==> src/rtl/exe_md_stage.sv <==
// Execute stage: operand forwarding, single-cycle ALU, and an iterative
// multiply/divide unit that delivers its results through HI/LO.
module exe_md_stage #(
    parameter int XLEN = 32,
    parameter int REGW = 5
) (
    input  logic            CLK,
    input  logic            RESET,
    input  logic            FREEZE,
    input  logic            in_valid,
    input  logic [3:0]      op,
    input  logic [REGW-1:0] rs_idx,
    input  logic [REGW-1:0] rt_idx,
    input  logic [XLEN-1:0] rs_val,
    input  logic [XLEN-1:0] rt_val,
    input  logic [XLEN-1:0] imm,
    input  logic            use_imm,
    input  logic [5:0]      shamt,
    input  logic [REGW-1:0] dst_idx,
    input  logic            do_wb,
    input  logic            mem_wb,
    input  logic            wb_wb,
    input  logic [REGW-1:0] mem_dst,
    input  logic [REGW-1:0] wb_dst,
    input  logic [XLEN-1:0] mem_data,
    input  logic [XLEN-1:0] wb_data,
    output logic            stall_out,
    output logic            valid_PR,
    output logic            wb_PR,
    output logic [REGW-1:0] dst_PR,
    output logic [XLEN-1:0] res_PR,
    output logic [XLEN-1:0] store_PR,
    output logic            md_busy,
    output logic            div_zero
);
    localparam int CNTW = $clog2(XLEN);

    localparam logic [3:0] OP_ADD  = 4'd0;
    localparam logic [3:0] OP_SUB  = 4'd1;
    localparam logic [3:0] OP_AND  = 4'd2;
    localparam logic [3:0] OP_OR   = 4'd3;
    localparam logic [3:0] OP_XOR  = 4'd4;
    localparam logic [3:0] OP_SLT  = 4'd5;
    localparam logic [3:0] OP_SLTU = 4'd6;
    localparam logic [3:0] OP_SLL  = 4'd7;
    localparam logic [3:0] OP_SRL  = 4'd8;
    localparam logic [3:0] OP_SRA  = 4'd9;
    localparam logic [3:0] OP_MULT = 4'd10;
    localparam logic [3:0] OP_MULTU= 4'd11;
    localparam logic [3:0] OP_DIV  = 4'd12;
    localparam logic [3:0] OP_DIVU = 4'd13;
    localparam logic [3:0] OP_MFHI = 4'd14;
    localparam logic [3:0] OP_MFLO = 4'd15;

    typedef enum logic [1:0] {ST_IDLE = 2'd0, ST_BUSY = 2'd1, ST_DONE = 2'd2} md_state_t;

    // MEM stage has priority over WB; register 0 is never forwarded.
    function automatic logic [XLEN-1:0] fwd_sel(
        input logic [REGW-1:0] idx,    input logic [XLEN-1:0] rf_val,
        input logic            m_wb,   input logic [REGW-1:0] m_dst, input logic [XLEN-1:0] m_data,
        input logic            w_wb,   input logic [REGW-1:0] w_dst, input logic [XLEN-1:0] w_data);
        logic [XLEN-1:0] res;
        if (m_wb && (m_dst == idx) && (idx != {REGW{1'b0}})) begin
            res = m_data;
        end else if (w_wb && (w_dst == idx) && (idx != {REGW{1'b0}})) begin
            res = w_data;
        end else begin
            res = rf_val;
        end
        return res;
    endfunction

    md_state_t         md_state_r;
    logic [CNTW-1:0]   cnt_r;
    logic [2*XLEN-1:0] wk_r;
    logic [XLEN-1:0]   dvs_r, hi_r, lo_r;
    logic              is_div_r, neg_q_r, neg_r_r, dz_r;

    logic [XLEN-1:0]   op_a_s, fwd_b_s, op_b_s, alu_res_s, abs_a_s, abs_b_s;
    logic [5:0]        sh_amt_s;
    logic              is_md_s, md_start_s, a_neg_s, b_neg_s;
    logic [XLEN:0]     mul_sum_s, div_diff_s;
    logic [2*XLEN-1:0] mul_next_s, div_sh_s, div_next_s, prod_s;
    logic [XLEN-1:0]   quo_s, rem_s;

    assign op_a_s   = fwd_sel(rs_idx, rs_val, mem_wb, mem_dst, mem_data, wb_wb, wb_dst, wb_data);
    assign fwd_b_s  = fwd_sel(rt_idx, rt_val, mem_wb, mem_dst, mem_data, wb_wb, wb_dst, wb_data);
    assign op_b_s   = use_imm ? imm : fwd_b_s;
    assign sh_amt_s = shamt & 6'(XLEN - 1);

    assign is_md_s    = in_valid && (op >= OP_MULT) && (op <= OP_DIVU);
    assign md_start_s = is_md_s && !FREEZE && (md_state_r == ST_IDLE);
    assign stall_out  = in_valid && md_busy && (op >= OP_MULT);

    // Iterative unit works on magnitudes; signs are restored in DONE.
    assign a_neg_s = ~op[0] & op_a_s[XLEN-1];
    assign b_neg_s = ~op[0] & op_b_s[XLEN-1];
    assign abs_a_s = a_neg_s ? -op_a_s : op_a_s;
    assign abs_b_s = b_neg_s ? -op_b_s : op_b_s;

    assign mul_sum_s  = {1'b0, wk_r[2*XLEN-1:XLEN]} + (wk_r[0] ? {1'b0, dvs_r} : {(XLEN+1){1'b0}});
    assign mul_next_s = {mul_sum_s, wk_r[XLEN-1:1]};
    assign div_sh_s   = {wk_r[2*XLEN-2:0], 1'b0};
    assign div_diff_s = {wk_r[2*XLEN-1], div_sh_s[2*XLEN-1:XLEN]} - {1'b0, dvs_r};
    assign div_next_s = div_diff_s[XLEN] ? div_sh_s : {div_diff_s[XLEN-1:0], div_sh_s[XLEN-1:1], 1'b1};

    assign prod_s = neg_q_r ? -wk_r : wk_r;
    assign quo_s  = dz_r ? {XLEN{1'b1}} : (neg_q_r ? -wk_r[XLEN-1:0] : wk_r[XLEN-1:0]);
    assign rem_s  = neg_r_r ? -wk_r[2*XLEN-1:XLEN] : wk_r[2*XLEN-1:XLEN];

    // Single-cycle ALU.
    always_comb begin
        alu_res_s = {XLEN{1'b0}};
        case (op)
            OP_ADD:  alu_res_s = op_a_s + op_b_s;
            OP_SUB:  alu_res_s = op_a_s - op_b_s;
            OP_AND:  alu_res_s = op_a_s & op_b_s;
            OP_OR:   alu_res_s = op_a_s | op_b_s;
            OP_XOR:  alu_res_s = op_a_s ^ op_b_s;
            OP_SLT:  alu_res_s = {{(XLEN-1){1'b0}}, ($signed(op_a_s) < $signed(op_b_s))};
            OP_SLTU: alu_res_s = {{(XLEN-1){1'b0}}, (op_a_s < op_b_s)};
            OP_SLL:  alu_res_s = op_b_s << sh_amt_s;
            OP_SRL:  alu_res_s = op_b_s >> sh_amt_s;
            OP_SRA:  alu_res_s = $signed(op_b_s) >>> sh_amt_s;
            default: alu_res_s = {XLEN{1'b0}};
        endcase
    end

    // Multiply/divide sequencer and HI/LO registers.
    always_ff @(posedge CLK or negedge RESET) begin
        if (!RESET) begin
            md_state_r <= ST_IDLE;
            cnt_r      <= {CNTW{1'b0}};
            wk_r       <= {(2*XLEN){1'b0}};
            dvs_r      <= {XLEN{1'b0}};
            hi_r       <= {XLEN{1'b0}};
            lo_r       <= {XLEN{1'b0}};
            is_div_r   <= 1'b0;
            neg_q_r    <= 1'b0;
            neg_r_r    <= 1'b0;
            dz_r       <= 1'b0;
            md_busy    <= 1'b0;
            div_zero   <= 1'b0;
        end else begin
            case (md_state_r)
                ST_IDLE: begin
                    div_zero <= 1'b0;
                    if (md_start_s) begin
                        md_state_r <= ST_BUSY;
                        cnt_r      <= CNTW'(XLEN - 1);
                        wk_r       <= {{XLEN{1'b0}}, abs_a_s};
                        dvs_r      <= abs_b_s;
                        is_div_r   <= op[2];
                        neg_q_r    <= a_neg_s ^ b_neg_s;
                        neg_r_r    <= a_neg_s;
                        dz_r       <= (op_b_s == {XLEN{1'b0}});
                        md_busy    <= 1'b1;
                    end else begin
                        md_busy    <= 1'b0;
                    end
                end
                ST_BUSY: begin
                    wk_r <= is_div_r ? div_next_s : mul_next_s;
                    if (cnt_r == {CNTW{1'b0}}) begin
                        md_state_r <= ST_DONE;
                        div_zero   <= is_div_r & dz_r;
                    end else begin
                        cnt_r      <= cnt_r - CNTW'(1);
                    end
                end
                ST_DONE: begin
                    hi_r       <= is_div_r ? rem_s : prod_s[2*XLEN-1:XLEN];
                    lo_r       <= is_div_r ? quo_s : prod_s[XLEN-1:0];
                    md_state_r <= ST_IDLE;
                    md_busy    <= 1'b0;
                    div_zero   <= 1'b0;
                end
                default: begin
                    md_state_r <= ST_IDLE;
                    md_busy    <= 1'b0;
                    div_zero   <= 1'b0;
                end
            endcase
        end
    end

    // Pipeline register: hold on FREEZE, bubble on idle or stall.
    always_ff @(posedge CLK or negedge RESET) begin
        if (!RESET) begin
            valid_PR <= 1'b0;
            wb_PR    <= 1'b0;
            dst_PR   <= {REGW{1'b0}};
            res_PR   <= {XLEN{1'b0}};
            store_PR <= {XLEN{1'b0}};
        end else if (!FREEZE) begin
            if (!in_valid || stall_out) begin
                valid_PR <= 1'b0;
                wb_PR    <= 1'b0;
            end else begin
                valid_PR <= 1'b1;
                dst_PR   <= dst_idx;
                store_PR <= fwd_b_s;
                case (op)
                    OP_MULT, OP_MULTU, OP_DIV, OP_DIVU: begin
                        res_PR <= {XLEN{1'b0}};
                        wb_PR  <= 1'b0;
                    end
                    OP_MFHI: begin
                        res_PR <= hi_r;
                        wb_PR  <= do_wb;
                    end
                    OP_MFLO: begin
                        res_PR <= lo_r;
                        wb_PR  <= do_wb;
                    end
                    default: begin
                        res_PR <= alu_res_s;
                        wb_PR  <= do_wb;
                    end
                endcase
            end
        end else begin
            valid_PR <= valid_PR;
        end
    end
endmodule

==> config.mk <==
export PLATFORM = asap7
export DESIGN_NAME = exe_md_stage
export DESIGN_NICKNAME = d
export VERILOG_FILES = /design/src/rtl/exe_md_stage.sv
export SDC_FILE = /design/constraint.sdc
export NUM_CORES = 1
export LEC_CHECK = 0
export ABC_AREA = 1
export BUFFER_PORTS_ARGS = -buffer_cell BUFx2_ASAP7_75t_R
export CORE_MARGIN = 3
export CORE_UTILIZATION = 25
export CORNER = TC
export DETAILED_ROUTE_END_ITERATION = 6
export MAX_ROUTING_LAYER = M5
export SYNTH_ARGS = -nofsm -noshare
export SYNTH_HDL_FRONTEND = slang
export SYNTH_SLANG_ARGS = --single-unit
==> constraint.sdc <==
# times in ps, capacitances in fF
create_clock -name CLK -period 800 [get_ports CLK]
set_clock_uncertainty 20 [all_clocks]
set_input_delay 80 -clock CLK [delete_from_list [all_inputs] [get_ports CLK]]
set_output_delay 80 -clock CLK [all_outputs]
set_load 1 [all_outputs]
==> results.md, run 1 <==
* Status: complete, no violations
* Register Area at 92.5 sq um
* DRT Wirelength at 18.7 mm
* Top cell type by total area after synthesis: DFFASRHQNx1
* Die width at 51.8 um
* Hold Path Class: in2async
* RSZ-0062 raised after global routing: false
* Synth top area share at 17.7%
* Setup-failing EPs final at 0
* I/O Pins at 277
* Worst-path cell with the longest stage delay: XOR2x2
* Post-Syn Area at 524 sq um
* Max-slew violation count at 0
* Cell Count, Final, Fillers Out at 5641
* Delay-heaviest family, CP: compound AO/OA/AOI/OAI gates
* Clock sinks at 244
* Synth async-reset ratio at 100%
* Final Hold Vio Count at 0
* Die area at 2680 sq um
* Cell internal pwr at 0.00190 W
* Initial Util at 25.2%
* Clock root cell: BUFx16f
* Least-Margin Pin Slew at 288 ps
* DRC violations left at 0
* Area taken by multi-input logic gates at 385 sq um
* Post-synth top flop: DFFASRHQNx1
* Setup bufs post-CTS at 0
* Global-route wire length before repair at 26.1 mm
* Critical path peak fanout at 25
* Crit. End Element: register
* Fillers at 9644
* Vias in the first global route at 39.1k
* 1st-iter DRT viols at 857
* Most frequent cells in the layout: NAND2x1 (600), INVx1 (577), AO21x1 (569)
* Core area at 2070 sq um
* Final Core Density at 27.3%
* Total negative slack at 0 ps
* Share of cells above drive strength 1 at 24.8%
* Peak supply drop at 3140 uV
* Register share of total power at 20.5%
* Cell Rows at 168
* CTS tree: done
* Grt ovf at 0
* CP startpoint kind: register
* CTS Buf Count at 19
* Max-cap violation count at 0
* Fmax at 1450 MHz
* Post-DR vias/cell at 8.00
* Net Sw Power at 0.00171 W
* Most common cell after layout, fill and taps aside: NAND2x1
* IO buf count at 275
* DP Worst Slack at 65.6 ps
* Slowest stage delay, CP at 89 ps
* Clock power share at 12.0%
* Synth Warn # at 1
* Leakage at 414 nW
* CP cell instances: INVx1 -> NOR2x1 -> FAx1 -> INVx1 -> AOI22x1 -> AO21x1 -> AO21x1 -> NAND2x1 -> AOI22x1 -> AND2x2 -> OAI21x1 -> AOI21x1 -> OAI21x1 -> AOI21x1 -> AOI21x1 -> XOR2x2 -> OA21x2 -> OAI21x1 -> OAI21x1
* CTS H-tree depth at 1
* Area Growth Syn to Fin at 8.05%
* Synth Instances at 4836
* #FFs+latches synth at 244
* Antenna cells at 0
* Max Buffers Root-to-Sink at 3
* Critical path data required time at 843 ps
* Relative slew slack at 10.1%
* Syn Area/Cell at 0.108 sq um
* Final period utilization at 86.0%
* Crit path DAT at 731 ps
* GRT Total Usage at 10.5%
* Worst-path clk slew at 17 ps
* Detailed Place HPWL at 15.5 mm
* Power per cell area at 6390 nW/um^2
* Worst-Skew Late Latency at 87 ps
* Die Y at 51.8 um
* Final WS setup at 112 ps
* WS Path Type: reg2reg
* Min cycle time layout at 688 ps
* Crit path top cell by count: OAI21x1
* Final nets at 5416
* Worst R2R Setup Slack at 112 ps
* GP Congestion at 0.740
* Routed WL per cell at 3.32 um
* Post-route ant nets at 0
* Comb pwr share at 67.5%
* Synth top area cells: DFFASRHQNx1 (18%), NAND2x1 (10%), AOI21x1 (9.8%), AO21x1 (9.5%), OAI21x1 (8.6%)
* Cells after DPL at 5599
* Sequential area share after synthesis at 17.7%
* Net Sw Frac at 47.4%
* 1st-pass router iterations at 5
* WP buf/inv at 2
* Count of cell types in the netlist at 48
* Via count at 45.1k
* Largest net degree at the start of global routing at 112
[metrics by stage]
step	power (W)	hold WS, ps	instance area [sq um]
2_1_floorplan	0.00282	33.8	534
3_3_place_gp	0.00314	36.1	554
3_5_place_dp	0.00316	36.4	554
4_1_cts	0.00360	0.225	566
5_1_grt	0.00373	7.81	566
6_report	0.00361	4.59	566
[power groups by stage]
stage          combinational [W]  clock [W]  sequential (W)
4_1_cts                  0.00242   0.000436        0.000738
2_1_floorplan            0.00216          0        0.000657
3_3_place_gp             0.00240          0        0.000744
5_1_grt                  0.00254   0.000448        0.000751
3_5_place_dp             0.00242          0        0.000745
6_report                 0.00244   0.000433        0.000741
[final cells by class]
type,count,area share (%)
tie,244,1.89
clock buffer,23,1.55
inverter,609,4.80
sequential,244,16.4
clock inverter,11,0.361
tap,421,2.17
timing repair buffer,346,4.74
multi-input combinational,3743,68.1
[state kept, by name, summed over array words and instances, names as in the netlist, 2 cells and up]
name / count
wk_r: 64
dvs_r: 32
hi_r: 32
lo_r: 32
res_PR: 32
store_PR: 32
cnt_r: 5
dst_PR: 5
md_state_r: 2
[cells by family after synthesis]
kind of cell    after synthesis  synth area share (%)
simple gates               1841                  32.6
buf+inv                     848                  8.71
compound gates             1708                  35.1
fa+ha+maj                    23                 0.660
xor+xnor                    171                  5.24
flops                       244                  17.7
other cells                   1               0.00835
[final timing paths]
| path | start | cells after the start | endpoint |
|---|---|---|---|
| worst max-delay path | wk_r[31] | 19 | wk_r[32] |
| worst min-delay path | RESET | 2 | wk_r[57] |
| worst max register to register | wk_r[31] | 19 | wk_r[32] |
| worst min register to register | cnt_r[3] | 1 | cnt_r[3] |
| max in group asynchronous | RESET | 3 | store_PR[16] |
| min in group CLK | dst_idx[0] | 3 | dst_PR[0] |
[synthesized netlist by cell type (111+ instances only)]
| cell | count |
|---|---|
| OAI21x1 | 384 |
| DFFASRHQNx1 | 244 |
| AOI21x1 | 439 |
| AO21x1 | 570 |
| NOR2x1 | 428 |
| INVx1 | 586 |
| OA21x2 | 183 |
| XOR2x2 | 111 |
| AND3x1 | 155 |
| AND2x2 | 389 |
| NAND2x1 | 600 |
| BUFx2 | 216 |
[what timing repair did]
action	CTS	global route
hold buffers	8	0
gates resized for setup	0	0
endpoints found under the hold margin	55	0
[routing by layer]
layer | track usage, % | vias up | routed length, um
M5 | 1.30 | 0 | 502
M3 | 16.7 | 3111 | 9160
M7 | - | - | 0
M1 | - | 16400 | -
M4 | 4.21 | 270 | 2770
M2 | 16.8 | 25300 | 6300
M6 | - | 0 | 0
Note: power is estimated with default switching activity, not from simulation.
==> run 2, diff against run 1 <==
--- a/config.mk
+++ b/config.mk
@@ -12,6 +12,7 @@
 export CORNER = TC
 export DETAILED_ROUTE_END_ITERATION = 6
 export MAX_ROUTING_LAYER = M5
+export RECOVER_POWER = 50
 export SYNTH_ARGS = -nofsm -noshare
 export SYNTH_HDL_FRONTEND = slang
 export SYNTH_SLANG_ARGS = --single-unit
==> results.md, run 2 (synthesized netlist as in run 1, its figures left out) <==
* Largest register FFs at 64
* Worst-Skew Late Latency at 88 ps
* Reg2reg start: wk_r[31]
* Routed WL per cell at 3.32 um
* Sink of the worst hold path: dst_PR[0]
* Min cycle time layout at 690 ps
* Initial Util at 25.2%
* 1st-iter DRT viols at 824
* Peak supply drop at 3130 uV
* Most common cell after layout, fill and taps aside: NAND2x1
* GRT Total Usage at 10.5%
* Clock sinks at 244
* Area Growth Syn to Fin at 7.99%
* Max Buffers Root-to-Sink at 3
* Crit path DAT at 731 ps
* Cell Count, Final, Fillers Out at 5641
* Leakage at 413 nW
* CTS H-tree depth at 1
* 1st-pass router iterations at 5
* Total power at 0.00361 W
* Cells after DPL at 5599
* Critical path data required time at 842 ps
* Most flops, register: wk_r
* Reg2Reg Depth at 19
* Failing checks: max-capacitance violations, max-slew violations
* Hold-critical path depth at 3
* Grt ovf at 0
* Global-route wire length before repair at 26.1 mm
* Die width at 51.8 um
* GP Congestion at 0.740
* Detailed Place HPWL at 15.5 mm
* Hold path start: dst_idx[0]
* Core area at 2070 sq um
* Cell Rows at 168
* Vias in the first global route at 39.1k
* Antenna cells at 0
* Power per cell area at 6390 nW/um^2
* CP startpoint kind: register
* Worst-path clk slew at 21 ps
* Max-cap violation count at 1
* Worst R2R Setup Slack at 110 ps
* Post-route ant nets at 0
* IO buf count at 275
* Setup-failing EPs final at 0
* Clock root cell: BUFx16f
* Max-slew violation count at 194
* RSZ-0062 raised after global routing: false
* Worst Setup SP: wk_r[31]
* Fillers at 9641
* Post-DR vias/cell at 8.01
* Final period utilization at 86.2%
* Least-Margin Pin Slew at 576 ps
* DRC violations left at 0
* Via count at 45.2k
* Status: finished with violations
* Total negative slack at 0 ps
* WS Path Type: reg2reg
* CTS tree: done
* Crit. End Element: register
* Worst hold slack at 6.67 ps
* Share of cells above drive strength 1 at 24.8%
* Relative slew slack at -80.0%
* Crit Reg-Reg Endpoint: wk_r[32]
* Die Y at 51.8 um
* DRT Wirelength at 18.7 mm
* Largest net degree at the start of global routing at 112
* Hold Path Class: in2reg
* Critical path peak fanout at 25
* Most frequent cells in the layout: NAND2x1 (600), INVx1 (577), AO21x1 (569)
* Fmax at 1450 MHz
* I/O Pins at 277
* Final nets at 5416
* CTS Buf Count at 19
* Die area at 2680 sq um
* Final Hold Vio Count at 0
==> run 2: cell types whose count changed in the layout (fill, tap and decap cells not counted) <==
cell    before  now
BUFx2      282  287
BUFx6f       8    6
BUFx3       54   52
BUFx8        1    0
==> run 2: through the flow <==
step | area [sq um] | utilization [%] | worst slack, ps
detailed placement | 554 | 26.7 | 65.6
global placement | 554 | 26.7 | 68.8
finish | 565 | 27.3 | 110
floorplan | 534 | - | 133
CTS | 566 | 27.3 | 111
global route | 565 | 27.3 | 86.7
==> run 2: repair_timing <==
item	4_1_cts	5_1_grt
setup endpoints to repair	0	0
hold buffers	8	0
hold endpoints to repair	55	0
resized for setup	0	0
setup buffers	0	0
==> run 2: critical path: stages (launching register included) <==
cell and delay (ps):
DFFASRHQNx1 79, INVx1 42, NOR2x1 27, FAx1 33
INVx1 28, AOI22x1 19, AO21x1 27, AO21x1 27
NAND2x1 13, AOI22x1 29, AND2x2 31, OAI21x1 17
AOI21x1 23, OAI21x1 21, AOI21x1 23, AOI21x1 18
XOR2x2 89, OA21x2 50, OAI21x1 12, OAI21x1 9
==> run 2: how the worst max path moves through the flow <==
stage                 to  slack, ps  cells past startpoint
2_1_floorplan   wk_r[62]        133                     24
3_3_place_gp   res_PR[0]         69                     23
3_5_place_dp   res_PR[0]         66                     23
4_1_cts         wk_r[61]        111                     20
5_1_grt         wk_r[32]         87                     19
6_report        wk_r[32]        110                     19
==> run 2: cell type report <==
type / instances / area, sq um / area share, %
Multi-Input combinational cell: 3743 / 385 / 68.2
Sequential cell: 244 / 92.5 / 16.4
Inverter: 609 / 27.2 / 4.80
Timing Repair Buffer: 346 / 26.6 / 4.70
Tap cell: 421 / 12.3 / 2.17
Tie cell: 244 / 10.7 / 1.89
Clock buffer: 23 / 8.78 / 1.55
Clock inverter: 11 / 2.04 / 0.361
==> run 2: per-layer routing <==
metal,GRT usage [%],routed length [um],vias up
M5,1.30,514,0
M6,-,0,0
M4,4.21,2820,305
M3,16.7,9150,3186
M7,-,0,-
M1,-,-,16400
M2,16.8,6240,25300
==> run 2: power by group <==
part,leakage (nW),switching (W),internal (W)
combinational,354,0.00133,0.00110
clock,16.1,0.000176,0.000258
sequential,43.0,0.000199,0.000543
total,413,0.00171,0.00190
==> run 3, diff against run 2 <==
--- a/config.mk
+++ b/config.mk
@@ -6,11 +6,11 @@
 export NUM_CORES = 1
 export LEC_CHECK = 0
 export ABC_AREA = 1
-export BUFFER_PORTS_ARGS = -buffer_cell BUFx2_ASAP7_75t_R
 export CORE_MARGIN = 3
 export CORE_UTILIZATION = 25
 export CORNER = TC
 export DETAILED_ROUTE_END_ITERATION = 6
+export DONT_BUFFER_PORTS = 1
 export MAX_ROUTING_LAYER = M5
 export RECOVER_POWER = 50
 export SYNTH_ARGS = -nofsm -noshare
==> constraint.sdc (replaced) <==
# times in ps, capacitances in fF
create_clock -name CLK -period 670 [get_ports CLK]
set_clock_uncertainty 20 [all_clocks]
set_input_delay 67 -clock CLK [delete_from_list [all_inputs] [get_ports CLK]]
set_output_delay 67 -clock CLK [all_outputs]
set_load 1 [all_outputs]
==> results.md, run 3 (synthesized netlist as in run 1, its figures left out) <==
* CTS tree: done
* IO buf count at 0
* CP cell instances: INVx1 -> NOR2x1 -> FAx1 -> INVx1 -> AOI22x1 -> AO21x1 -> AO21x1 -> NAND2x1 -> AOI22x1 -> AND2x2 -> OAI21x1 -> AOI21x1 -> OAI21x1 -> AOI21x1 -> AOI21x1 -> XOR2x2 -> BUFx6f -> OA21x2 -> AOI21x1 -> OAI21x1
* Final Core Density at 26.8%
* Max-slew violation count at 264
* GP Congestion at 0.731
* RSZ-0062 raised after global routing: false
* GRT Total Usage at 10.5%
* Largest net degree at the start of global routing at 214
* Initial Util at 25.2%
* Crit. End Element: register
* Cells after DPL at 5386
* M3 routed WL at 9.08 mm
* Final period utilization at 96.3%
* WS Path Type: reg2reg
* Cell Rows at 168
* M4 routed WL at 2.90 mm
* Post-DR vias/cell at 8.19
* Vias in the first global route at 38.3k
* Die Y at 51.8 um
* Max-cap violation count at 3
* Power per cell area at 7670 nW/um^2
* Routing usage on M2 at 17.1%
* Leakage at 410 nW
* Slowest stage delay, CP at 61 ps
* DRT Wirelength at 18.9 mm
* Least-Margin Pin Slew at 597 ps
* Worst-path cell with the longest stage delay: DFFASRHQNx1
* Max Buffers Root-to-Sink at 3
* I/O Pins at 277
* Hold Path Class: in2reg
* Routed WL per cell at 3.43 um
* CTS H-tree depth at 1
* Crit path DAT at 685 ps
* Crit path top cell by count: AOI21x1
* Setup bufs post-CTS at 0
* Wl on M2 at 6.26 mm
* M4 usage in global routing at 4.09%
* Clock sinks at 244
* WP buf/inv at 3
* Total negative slack at 0 ps
* M3 Use GR at 16.6%
* 1st-iter DRT viols at 838
* Failing checks: max-capacitance violations, max-slew violations
* CTS Buf Count at 18
* CP startpoint kind: register
* Most frequent cells in the layout: NAND2x1 (601), INVx1 (578), AO21x1 (569)
* Area Growth Syn to Fin at 6.32%
* Setup-failing EPs final at 0
* Most flops, register: wk_r
* Die area at 2680 sq um
* Core area at 2070 sq um
* Fillers at 9451
* Grt ovf at 0
* 1st-pass router iterations at 4
* Fmax at 1550 MHz
* Worst-path clk slew at 15 ps
* Critical path peak fanout at 24
* Cell Count, Final, Fillers Out at 5504
* Final Hold Vio Count at 0
* Antenna cells at 0
* Status: finished with violations
* Largest register FFs at 64
* Worst hold slack at 7.45 ps
* Die width at 51.8 um
* Most common cell after layout, fill and taps aside: NAND2x1
* Min cycle time layout at 645 ps
* Final nets at 5281
* Post-cts repair resize count at 0
* GRT busiest layer: M2
* Critical path data required time at 710 ps
* Via count at 45.1k
* Global-route wire length before repair at 26.0 mm
* DRC violations left at 0
* Clock root cell: BUFx16f
* Delay-heaviest family, CP: compound AO/OA/AOI/OAI gates
* Post-route ant nets at 0
* Relative slew slack at -86.4%
* Worst-Skew Late Latency at 88 ps
* Share of cells above drive strength 1 at 22.7%
* Peak supply drop at 4360 uV
* Detailed Place HPWL at 15.6 mm
[run 3: cell types whose count changed in the layout (fill, tap and decap cells not counted), moves of 2 or more]
| cell | before | now |
|---|---|---|
| BUFx2 | 287 | 92 |
| BUFx6f | 6 | 21 |
| BUFx8 | 0 | 2 |
| INVx6 | 3 | 1 |
| BUFx3 | 52 | 101 |
| INVx8 | 2 | 0 |
| CKINVDCx5p33 | 2 | 0 |
[run 3: final timing paths]
path	startpoint	end	slack [ps]	cells after the start
setup / recovery	wk_r[31]	wk_r[36]	25	20
hold / removal	shamt[3]	res_PR[2]	7	4
setup reg to reg	wk_r[31]	wk_r[36]	25	20
hold reg to reg	cnt_r[3]	cnt_r[3]	35	1
max in group asynchronous	RESET	res_PR[2]	74	5
min in group asynchronous	RESET	wk_r[58]	8	2
[run 3: repair_timing]
action,CTS,global route
setup endpoints to repair,0,0
hold buffers,85,0
endpoints found under the hold margin,75,0
[run 3: metrics by stage]
step                      power, W  cell area [sq um]  setup slack (ps)
final                      0.00427                557              25.0
after global routing       0.00442                557              10.1
after global placement     0.00372                541              13.3
after CTS                  0.00424                557              39.8
after detailed placement   0.00374                541              9.31
after floorplan            0.00337                534              3.42
[run 3: per-layer routing]
metal,share of wire (%),up-vias
M5,3.3,0
M6,0,0
M7,0,-
M4,15,341
M2,33,25200
M1,-,16200
M3,48,3368
[run 3: where the power goes]
part | switching, W | internal (W) | leakage (nW)
Sequential | 0.000228 | 0.000649 | 43.0
Combinational | 0.00158 | 0.00132 | 353
Clock | 0.000187 | 0.000300 | 15.0
Total | 0.00200 | 0.00227 | 410
[run 3: cell type report]
type                            instances  area [sq um]  area share [%]
Multi-Input combinational cell       3743           385            69.2
Sequential cell                       244          92.5            16.6
Inverter                              609          27.1            4.87
Timing Repair Buffer                  212          19.0            3.40
Tap cell                              421          12.3            2.21
Tie cell                              244          10.7            1.92
Clock buffer                           28          8.98            1.61
Clock inverter                          3         0.744           0.134
[run 3: worst min-delay path, delay by kind of cell]
| kind | cells | cell delay, ps |
|---|---|---|
| simple gates | 1 | 12 |
| compound gates | 3 | 40 |
